==> config.mk <==
export PLATFORM = asap7
export DESIGN_NAME = ifetch_stage
export DESIGN_NICKNAME = d
export VERILOG_FILES = /design/src/rtl/ifetch_stage.sv
export SDC_FILE = /design/constraint.sdc
export NUM_CORES = 1
export LEC_CHECK = 0
export BUFFER_PORTS_ARGS = -buffer_cell BUFx2_ASAP7_75t_R
export CAP_MARGIN = 10
export CORE_ASPECT_RATIO = 0.7
export CORE_UTILIZATION = 45
export CORNER = BC
export DETAILED_ROUTE_END_ITERATION = 8
export PLACE_DENSITY = 0.8
export SYNTH_ARGS = -nofsm -noshare
export SYNTH_HDL_FRONTEND = slang
export SYNTH_SLANG_ARGS = --single-unit
==> constraint.sdc <==
# times in ps, capacitances in fF
create_clock -name Clk -period 280 [get_ports Clk]
set_input_delay 14 -clock Clk [delete_from_list [all_inputs] [get_ports Clk]]
set_output_delay 14 -clock Clk [all_outputs]
set_load 5 [all_outputs]
==> src/rtl/ifetch_stage.sv <==
// ifetch_stage: issues the PC to a 1-cycle instruction BRAM and presents the word to decode,
// holding it across stalls; define IFETCH_ADEL_CHECK_EN to flag misaligned/out-of-range fetches.
module ifetch_stage #(
  parameter logic [31:0] BASE_ADDR = 32'h0000_3000,
  parameter int          ADDR_W    = 12
) (
  input  logic              Clk,
  input  logic              Reset,
  input  logic [31:0]       PC_In,
  input  logic              Stall,
  input  logic              Flush,
  output logic [ADDR_W-1:0] Imem_Addr,
  input  logic [31:0]       Imem_Rdata,
  output logic [31:0]       Instr,
  output logic [31:0]       Instr_PC,
  output logic              Instr_Valid,
  output logic              Exc_AdEL
);
  typedef enum logic [1:0] {IDLE, RUN, HOLD} state_t;
  state_t state, state_nx;
  logic [31:0] f_pc, hold_reg, word;
  logic f_valid, f_exc, err, take;
  assign take = Flush | ~Stall;
  assign Imem_Addr = ADDR_W'((PC_In - BASE_ADDR) >> 2);
`ifdef IFETCH_ADEL_CHECK_EN
  localparam logic [32:0] TOP = {1'b0, BASE_ADDR} + (33'd4 << ADDR_W);
  assign err = (PC_In[1:0] != 2'b00) | (PC_In < BASE_ADDR) | ({1'b0, PC_In} >= TOP);
`else
  assign err = 1'b0;
`endif
  always_ff @(posedge Clk)
    state <= !Reset ? IDLE : state_nx;
  // the BRAM output moves on while stalled, so the first stalled RUN edge captures it
  always_comb
    state_nx = take ? RUN : (state == RUN ? HOLD : state);
  always_ff @(posedge Clk) begin
    if (!Reset) begin
      f_pc     <= BASE_ADDR;
      f_valid  <= 1'b0;
      f_exc    <= 1'b0;
      hold_reg <= 32'h0;
    end else if (take) begin
      f_pc    <= PC_In;
      f_valid <= 1'b1;
      f_exc   <= err;
    end else if (state == RUN) begin
      hold_reg <= Imem_Rdata;
    end
  end
  always_comb begin
    word        = state == HOLD ? hold_reg : Imem_Rdata;
    Instr_Valid = f_valid & ~f_exc;
    Instr       = Instr_Valid ? word : 32'h0;
    Instr_PC    = f_pc;
    Exc_AdEL    = f_exc;
  end
endmodule

==> impl_metrics.py, run 1 <==
metrics = {
    "synth": {
        "synth_compound_area_share_pct": 34.7,
        "syn_area_per_cell_um2": 0.124,
        "yosysTopAreaCell": "DFFHQNx1",
        "synth_commonest_cells": "OA211x2, INVx1, DFFHQNx1, AO21x1, BUFx2",
        "ys.flop_type": "DFFHQNx1",
        "synth_comb_area_leader": "compound AO/OA/AOI/OAI gates",
        "mappedNetlistArea_um2": 49.4,
        "synth_warnings": 1,
        "synthArstFlopShare_pct": 0,
        "synth_adder_area_share_pct": 0,
        "synthCells": 398,
        "synth-seq-cells": 67,
        "synth.distinct_cells": 20,
        "synth-simple-area-share_pct": 8.65,
        "ys_seq_area_share_pct": 39.6,
        "synth_xor_area_share_pct": 0.325,
        "yosysTopAreaCellShare_pct": 39.6,
        "synthTopCellsByArea": "DFFHQNx1, OA211x2, AO21x1",
        "synthesis.nets": 466,
        "yosysMostFrequentCell": "OA211x2",
    },
    "global_routing": {
        "grt_pass1_vias": 4181,
        "m2_usage_pct": 19.8,
        "grt_usage_pct": 9.50,
        "use_m3_pct": 18.0,
        "use_m4_pct": 4.93,
        "grt.busiest_layer": "M2",
        "grt_max_degree": 68,
        "grt_overflow_total": 0,
        "grt_pass1_wl_um": 1900,
    },
    "pwr": {
        "power.density_nw_per_um2": 14300,
        "switchingPower_mw": 0.254,
        "switching_share_pct": 29.2,
        "clockPowerShare_pct": 28.9,
        "power.leakage_nw": 34.7,
        "ir_worst_vdd_mv": 3.77,
        "power_frac_seq_pct": 44.9,
        "power_frac_comb_pct": 26.1,
        "intPower_mw": 0.615,
    },
    "layout": {
        "finish.utilization_pct": 56.3,
        "drive_gt1_share_pct": 54.5,
        "fin_cells": 594,
        "area_growth_syn_to_layout_pct": 22.8,
        "fin_nets": 594,
        "n_antenna_cell": 0,
        "nFillCells": 593,
        "final_area_um2": 60.6,
    },
    "setup_path": {
        "rr_worst_depth": 4,
        "crit_arrival_ps": 242,
        "crit_required_ps": 266,
        "cp_max_fo": 32,
        "cp-start-kind": "flip-flop",
        "crit_start": "state[1]$_SDFFE_PP0P_",
        "regToRegStartpoint": "state[1]$_SDFFE_PP0P_",
        "setup.worst_path.end": "Instr[27]",
        "endpoint_kind": "output pin",
        "timing.rr.end": "hold_reg[5]$_SDFFE_PN0P_",
        "critPathKind": "reg -> out",
        "reg2reg_slack_ps": 88,
    },
    "place": {
        "place_hpwl_um": 813,
        "port_buffers": 144,
        "post-place-cells": 555,
        "globalplace.congestion": 0.558,
        "dpl-instance-area_um2": 57.3,
    },
    "sta": {
        "hold_viol": 0,
        "min_period_over_period_pct": 91.6,
        "finalClockSkew_ps": 2.39,
        "drv_slew": 0,
        "setup_viol": 0,
        "rsz0062_at_grt": "no",
        "fin_crit_ps": 256,
        "slew_headroom_pct": 49.1,
        "worstMarginPinSlew_ps": 163,
        "tns_ps": 0,
        "fmax_ghz": 3.90,
    },
    "detailed_routing": {
        "first_pass_iters": 4,
        "routed_wl_um": 1250,
        "dr.first_iter.drc_count": 173,
        "drc_errors": 0,
        "ant_nets": 0,
        "num_vias": 4425,
        "wl_per_cell_um": 2.10,
        "drt-vias-per-instance": 7.45,
    },
    "clocking": {
        "ctsRootBufferMaster": "BUFx4",
        "ctsLongestPathBuffers": 2,
        "ctsResizeCount": 0,
        "htreeDepth": 3,
        "clk_latency_ps": 45,
        "cts_setup_buffers": 0,
        "clk_pin_slew_ps": 16,
        "ctsHoldBuffers": 15,
        "cts_tree": "done",
        "numCtsBuffers": 9,
        "cts_sinks": 67,
    },
    "floorplanning": {
        "die_w_um": 14.5,
        "design.core.area_um2": 108,
        "chipHeight_um": 10.8,
        "dieArea_um2": 156,
        "rows": 32,
        "ioPinCount": 146,
        "initial_core_util_pct": 45.8,
    },
    "status": {
        "status": "complete, no violations",
    },
    "worst_hold_path": {
        "min_path_type": "in -> reg",
    },
    "flow_run": {
        "maxCapViolCount": 0,
    },
}
==> logic make-up after synthesis <==
group	count (synthesis)
compound gates	163
buf+inv	128
flops	67
simple gates	38
xor+xnor	1
other cells	1
==> stage by stage <==
stage	setup slack (ps)	power, mW	hold WS (ps)
final	23.5	0.870	1.86
after global routing	15.0	0.893	0.121
after CTS	27.1	0.871	0.0745
after detailed placement	78.8	0.622	44.3
after global placement	83.8	0.619	43.7
after floorplan	123	0.567	28.5
==> cell usage in the layout (no fill, tap or decap) <==
cell type  instances
INVx3              2
INVx2              1
OR3x1              2
BUFx2            170
INVx4              1
OA21x2             2
AO21x1            66
DFFHQNx1          67
XOR2x2             1
BUFx12             1
NAND2x1            2
TIELOx1            1
BUFx4              9
NOR2x1             1
AOI211x1           1
AND4x1             1
BUFx3              5
INVx1             68
BUFx4f             2
OR5x1             32
OA211x2           94
BUFx6f             1
==> layout make-up <==
cell class	count	area [um^2]	area share, %
multi-input combinational	202	21.5	35.5
sequential	67	19.5	32.2
timing repair buffer	174	12.8	21.2
inverter	71	3.19	5.27
tap	64	1.87	3.08
clock buffer	14	1.53	2.53
clock inverter	1	0.0729	0.120
tie	1	0.0437	0.0722
==> worst min-delay path by stage <==
| stage | slack, ps | cells after the start | to | start |
|---|---|---|---|---|
| final | 2 | 3 | Instr_PC[21]$_SDFFE_PN0P_ | PC_In[21] |
| after global routing | 0.1 | 3 | Instr_PC[21]$_SDFFE_PN0P_ | PC_In[21] |
| after CTS | 0.07 | 3 | Instr_PC[26]$_SDFFE_PN0P_ | PC_In[26] |
| after detailed placement | 44 | 3 | Instr_PC[13]$_SDFFE_PN1P_ | PC_In[13] |
| after global placement | 44 | 3 | Instr_PC[13]$_SDFFE_PN1P_ | PC_In[13] |
| after floorplan | 29 | 2 | Instr_PC[12]$_SDFFE_PN1P_ | PC_In[12] |
==> power by group through the flow <==
stage	registers, mW	clock network [mW]	logic (mW)
CTS	0.391	0.256	0.224
global placement	0.402	0	0.217
finish	0.391	0.252	0.227
floorplan	0.402	0	0.165
global route	0.391	0.266	0.235
detailed placement	0.402	0	0.219
==> worst max-delay path, cell delays in order, from the launching register on <==
cell,delay [ps]
DFFHQNx1,53
INVx3,8
NAND2x1,67
OA211x2,38
BUFx2,20
==> layer usage <==
metal | up-vias | part of all wire [%] | routed length (um)
M3 | 374 | 46 | 575
M1 | 1680 | - | -
M7 | - | 0 | 0
M2 | 2273 | 35 | 434
M6 | 0 | 0 | 0
M4 | 98 | 13 | 165
M5 | 0 | 5.9 | 73
Power figures use the tool's default switching activity.
==> run 2: changes to the inputs <==
--- a/config.mk
+++ b/config.mk
@@ -8,10 +8,10 @@
 export BUFFER_PORTS_ARGS = -buffer_cell BUFx2_ASAP7_75t_R
 export CAP_MARGIN = 10
 export CORE_ASPECT_RATIO = 0.7
-export CORE_UTILIZATION = 45
+export CORE_UTILIZATION = 55
 export CORNER = BC
 export DETAILED_ROUTE_END_ITERATION = 8
-export PLACE_DENSITY = 0.8
+export PLACE_DENSITY = 0.94
 export SYNTH_ARGS = -nofsm -noshare
 export SYNTH_HDL_FRONTEND = slang
 export SYNTH_SLANG_ARGS = --single-unit
==> run 2 against run 1 <==
  * Worst setup slack improved by 5.0 ps
  * Critical endpoint is now Instr[3]
  * Fmax increased by 2.0%
  * Die area decreased by 15%
  * Utilization increased by 11 points
==> impl_metrics.py, run 2 (synthesized netlist as in run 1, its figures left out) <==
metrics = {
    "status": {
        "status": "complete, no violations",
    },
    "floorplanning": {
        "dieArea_um2": 132,
        "rows": 29,
        "die_w_um": 13.3,
        "initial_core_util_pct": 55.9,
        "design.core.area_um2": 88.4,
        "chipHeight_um": 9.93,
        "ioPinCount": 146,
    },
    "detailed_routing": {
        "wl_per_cell_um": 2.06,
        "wl_m2_um": 412,
        "drc_errors": 0,
        "dr_wl_m4_um": 150,
        "routed_wl_um": 1180,
        "drt-vias-per-instance": 7.44,
        "first_pass_iters": 4,
        "ant_nets": 0,
        "num_vias": 4258,
        "dr_wl_m3_um": 553,
        "dr.first_iter.drc_count": 126,
    },
    "clocking": {
        "clk_latency_ps": 45,
        "cts_setup_buffers": 0,
        "clk_pin_slew_ps": 16,
        "cts_tree": "done",
        "cts_sinks": 67,
        "ctsRootBufferMaster": "BUFx4",
        "numCtsBuffers": 9,
        "ctsHoldBuffers": 2,
        "ctsResizeCount": 0,
        "htreeDepth": 3,
        "ctsLongestPathBuffers": 2,
    },
    "sta": {
        "setup_viol": 0,
        "worstMarginPinSlew_ps": 153,
        "min_period_over_period_pct": 89.8,
        "tns_ps": 0,
        "fmax_ghz": 3.98,
        "slew_headroom_pct": 52.3,
        "finalClockSkew_ps": 2.13,
        "hold_viol": 0,
        "drv_slew": 0,
        "setup_ws_ps": 28.5,
        "fin_crit_ps": 252,
        "rsz0062_at_grt": "no",
    },
    "layout": {
        "n_antenna_cell": 0,
        "multiInputGateArea_um2": 21.5,
        "drive_gt1_share_pct": 53.1,
        "final_area_um2": 59.3,
        "nFillCells": 472,
        "mostFrequentLayoutCells": "BUFx2, OA211x2, INVx1",
        "fin_nets": 578,
        "layout_commonest_cell": "BUFx2",
        "area_growth_syn_to_layout_pct": 20.0,
        "regArea_um2": 19.5,
    },
    "pwr": {
        "power.leakage_nw": 34.0,
        "p_total_mw": 0.865,
        "power.density_nw_per_um2": 14600,
        "ir_worst_vdd_mv": 6.39,
    },
    "setup_path": {
        "timing.rr.end": "hold_reg[25]$_SDFFE_PN0P_",
        "rr_worst_depth": 5,
        "critPathKind": "reg -> out",
        "cp-start-kind": "flip-flop",
        "reg2reg_slack_ps": 87,
        "crit_arrival_ps": 238,
        "regToRegStartpoint": "state[0]$_SDFFE_PN0P_",
        "endpoint_kind": "output pin",
        "crit_required_ps": 266,
        "cp_max_fo": 64,
    },
    "place": {
        "port_buffers": 144,
        "globalplace.congestion": 0.542,
        "dpl-instance-area_um2": 57.1,
        "place_ws_ps": 79.6,
        "place_hpwl_um": 800,
    },
    "worst_hold_path": {
        "min_path_type": "in -> reg",
        "min_to": "Instr_PC[24]$_SDFFE_PN0P_",
        "hp-start": "PC_In[24]",
        "min_delay_path_depth": 3,
    },
    "global_routing": {
        "grt_pass1_vias": 3876,
        "grt_max_degree": 68,
        "grt_usage_pct": 10.4,
        "grt_overflow_total": 0,
        "grt_pass1_wl_um": 1820,
    },
    "flow_run": {
        "maxCapViolCount": 0,
    },
}
==> run 2: cell type report <==
cell class                 instances  share of cell area [%]
clock inverter                     1                   0.123
inverter                          71                    5.39
timing repair buffer             158                    19.7
multi-input combinational        202                    36.4
sequential                        67                    33.0
tap                               58                    2.85
clock buffer                      14                    2.58
tie                                1                  0.0738
==> run 2: critical path, cell delays in order, from the launching register on <==
cell and delay, ps:
DFFHQNx1 52, INVx3 9, BUFx3 42, AO21x1 28
OA211x2 25, BUFx2 21
==> run 2: through the flow <==
step                      instances  hold slack, ps  utilization [%]
after global placement          549            43.1             64.6
final                           572            1.61             67.1
after floorplan                 398            28.5                -
after global routing            572           0.117             67.1
after detailed placement        549            43.8             64.6
after CTS                       566           0.162             66.6
==> run 2: worst max path at each step <==
stage	start	endpoint	slack [ps]	cells after the start
2_1_floorplan	state[1]$_SDFFE_PP0P_	Instr[15]	123	5
3_3_place_gp	state[1]$_SDFFE_PP0P_	Instr[23]	83	4
3_5_place_dp	state[1]$_SDFFE_PP0P_	Instr[24]	80	4
4_1_cts	state[1]$_SDFFE_PP0P_	Instr[24]	29	4
5_1_grt	state[1]$_SDFFE_PP0P_	Instr[22]	19	5
6_report	state[1]$_SDFFE_PP0P_	Instr[3]	28	5
==> run 2: per-layer routing <==
layer | up-vias | global-route usage [%] | share of wire [%]
M1 | 1648 | - | -
M2 | 2159 | 22.3 | 35
M3 | 356 | 19.8 | 47
M4 | 95 | 5.35 | 13
M5 | 0 | 3.86 | 5.3
M6 | 0 | 0 | 0
M7 | - | 0 | 0
==> run 2: where the power goes <==
part / leakage (nW) / total (mW) / switching, mW / internal (mW)
registers: 10.8 / 0.391 / 0.00654 / 0.384
clock network: 1.22 / 0.253 / 0.124 / 0.129
logic: 22.0 / 0.222 / 0.123 / 0.0989
total: 34.0 / 0.865 / 0.254 / 0.612
==> run 3: changes to the inputs <==
--- a/config.mk
+++ b/config.mk
@@ -11,6 +11,7 @@
 export CORE_UTILIZATION = 55
 export CORNER = BC
 export DETAILED_ROUTE_END_ITERATION = 8
+export GPL_TIMING_DRIVEN = 0
 export PLACE_DENSITY = 0.94
 export SYNTH_ARGS = -nofsm -noshare
 export SYNTH_HDL_FRONTEND = slang
==> run 3 against run 2 <==
  * Clock power is 15% higher
  * Largest power group unchanged
  * Combinational power is 9.5% higher
  * Via count is 9.6% higher
==> impl_metrics.py, run 3 (synthesized netlist as in run 1, its figures left out) <==
metrics = {
    "floorplanning": {
        "chipHeight_um": 9.93,
        "dieArea_um2": 132,
        "ioPinCount": 146,
        "rows": 29,
        "design.core.area_um2": 88.4,
        "initial_core_util_pct": 55.9,
        "die_w_um": 13.3,
    },
    "detailed_routing": {
        "wl_per_cell_um": 2.00,
        "drc_errors": 0,
        "routed_wl_um": 1280,
        "drt-vias-per-instance": 7.30,
        "num_vias": 4667,
        "first_pass_iters": 5,
        "dr.first_iter.drc_count": 188,
        "ant_nets": 0,
    },
    "clocking": {
        "ctsRootBufferMaster": "BUFx4",
        "cts_sinks": 67,
        "ctsLongestPathBuffers": 2,
        "cts_setup_buffers": 0,
        "htreeDepth": 3,
        "numCtsBuffers": 9,
        "clk_latency_ps": 46,
        "clk_pin_slew_ps": 18,
        "cts_tree": "done",
    },
    "status": {
        "status": "complete, no violations",
    },
    "sta": {
        "rsz0062_at_grt": "no",
        "tns_ps": 0,
        "finalClockSkew_ps": 2.50,
        "hold_viol": 0,
        "holdWs_ps": 0.703,
        "setup_ws_ps": 46.6,
        "setup_viol": 0,
        "drv_slew": 0,
        "worstMarginPinSlew_ps": 40.1,
        "slew_headroom_pct": 87.5,
        "fmax_ghz": 4.28,
        "min_period_over_period_pct": 83.4,
        "fin_crit_ps": 233,
    },
    "setup_path": {
        "endpoint_kind": "output pin",
        "regToRegStartpoint": "state[1]$_SDFFE_PP0P_",
        "crit_required_ps": 266,
        "slowest_delay_ps": 52,
        "path_cells": "INVx3, BUFx12f, NAND2x1, BUFx2, OA211x2, BUFx2",
        "critPathKind": "reg -> out",
        "cp_max_fo": 10,
        "cpMostUsedCell": "BUFx2",
        "crit_arrival_ps": 219,
        "cp-start-kind": "flip-flop",
        "crit_start": "state[1]$_SDFFE_PP0P_",
        "cp_slowest_cell": "DFFHQNx1",
    },
    "layout": {
        "finish.utilization_pct": 73.7,
        "fin_nets": 644,
        "final_area_um2": 65.2,
        "fin_cells": 639,
        "drive_gt1_share_pct": 58.5,
        "area_growth_syn_to_layout_pct": 31.9,
        "mostFrequentLayoutCells": "BUFx2, OA211x2, INVx1",
        "n_antenna_cell": 0,
        "layout_commonest_cell": "BUFx2",
    },
    "global_routing": {
        "grt_overflow_total": 0,
        "grt_pass1_vias": 4246,
        "grt_max_degree": 12,
        "grt_pass1_wl_um": 1980,
        "grt_usage_pct": 11.5,
    },
    "pwr": {
        "ir_worst_vdd_mv": 7.02,
        "power.density_nw_per_um2": 14200,
        "p_total_mw": 0.923,
        "power.leakage_nw": 38.7,
    },
    "place": {
        "globalplace.congestion": 0.574,
        "post-place-cells": 598,
        "place_hpwl_um": 950,
        "dpl-instance-area_um2": 61.4,
        "place_ws_ps": 101,
        "port_buffers": 142,
    },
    "flow_run": {
        "maxCapViolCount": 0,
    },
    "worst_hold_path": {
        "min_path_type": "in -> reg",
        "hp-start": "PC_In[9]",
    },
}
==> run 3: changes by cell type in the layout (fill, tap and decap cells not counted) <==
cell / before / now
BUFx3: 5 / 3
BUFx2: 154 / 216
BUFx12f: 0 / 3
BUFx24: 0 / 1
BUFx6f: 1 / 4
BUFx12: 1 / 0
INVx5: 0 / 1
==> run 3: path summary, 6_finish.rpt <==
check / depth (start not counted) / slack (ps) / end
min: 3 / 0.7 / Instr_PC[9]$_SDFFE_PN0P_
min reg2reg: 2 / 52 / hold_reg[10]$_SDFFE_PN0P_
max: 6 / 47 / Instr[21]
max reg2reg: 5 / 126 / hold_reg[30]$_SDFFE_PN0P_
==> run 3: report_power, final <==
part	switching, mW	leakage [nW]	internal, mW	total (mW)
clock	0.135	1.53	0.155	0.290
combinational	0.129	26.4	0.114	0.243
sequential	0.00665	10.8	0.384	0.390
total	0.271	38.7	0.652	0.923
==> run 3: worst max-delay path: cells and delay by family (launching register included) <==
kind	cells	cell delay, ps
flip-flops	1	52
AO/OA/AOI/OAI	1	27
AND/OR/NAND/NOR	1	13
buffers and inverters	4	75
==> run 3: area by class of cell <==
class,instances,area (um^2)
clock buffer,14,1.74
tap,58,1.69
timing repair buffer,167,12.2
sequential,67,19.5
clock inverter,2,0.175
tie,1,0.0437
fill,419,23.2
inverter,71,3.19
buffer,57,5.06
multi-input combinational,202,21.5
==> run 3: timing repair <==
action | 4_1_cts | 5_1_grt
setup endpoints to repair | 0 | 0
resized for setup | 0 | 0
hold buffers | 8 | 17
hold endpoints to repair | 10 | 17
==> run 3: routing by layer <==
layer  track usage [%]  up-vias  routed length [um]
M6                   0        0                   0
M2                25.3     2365                 445
M4                6.31      103                 183
M5                4.27        0                  76
M7                   0        -                   0
M1                   -     1781                   -
M3                20.6      418                 574
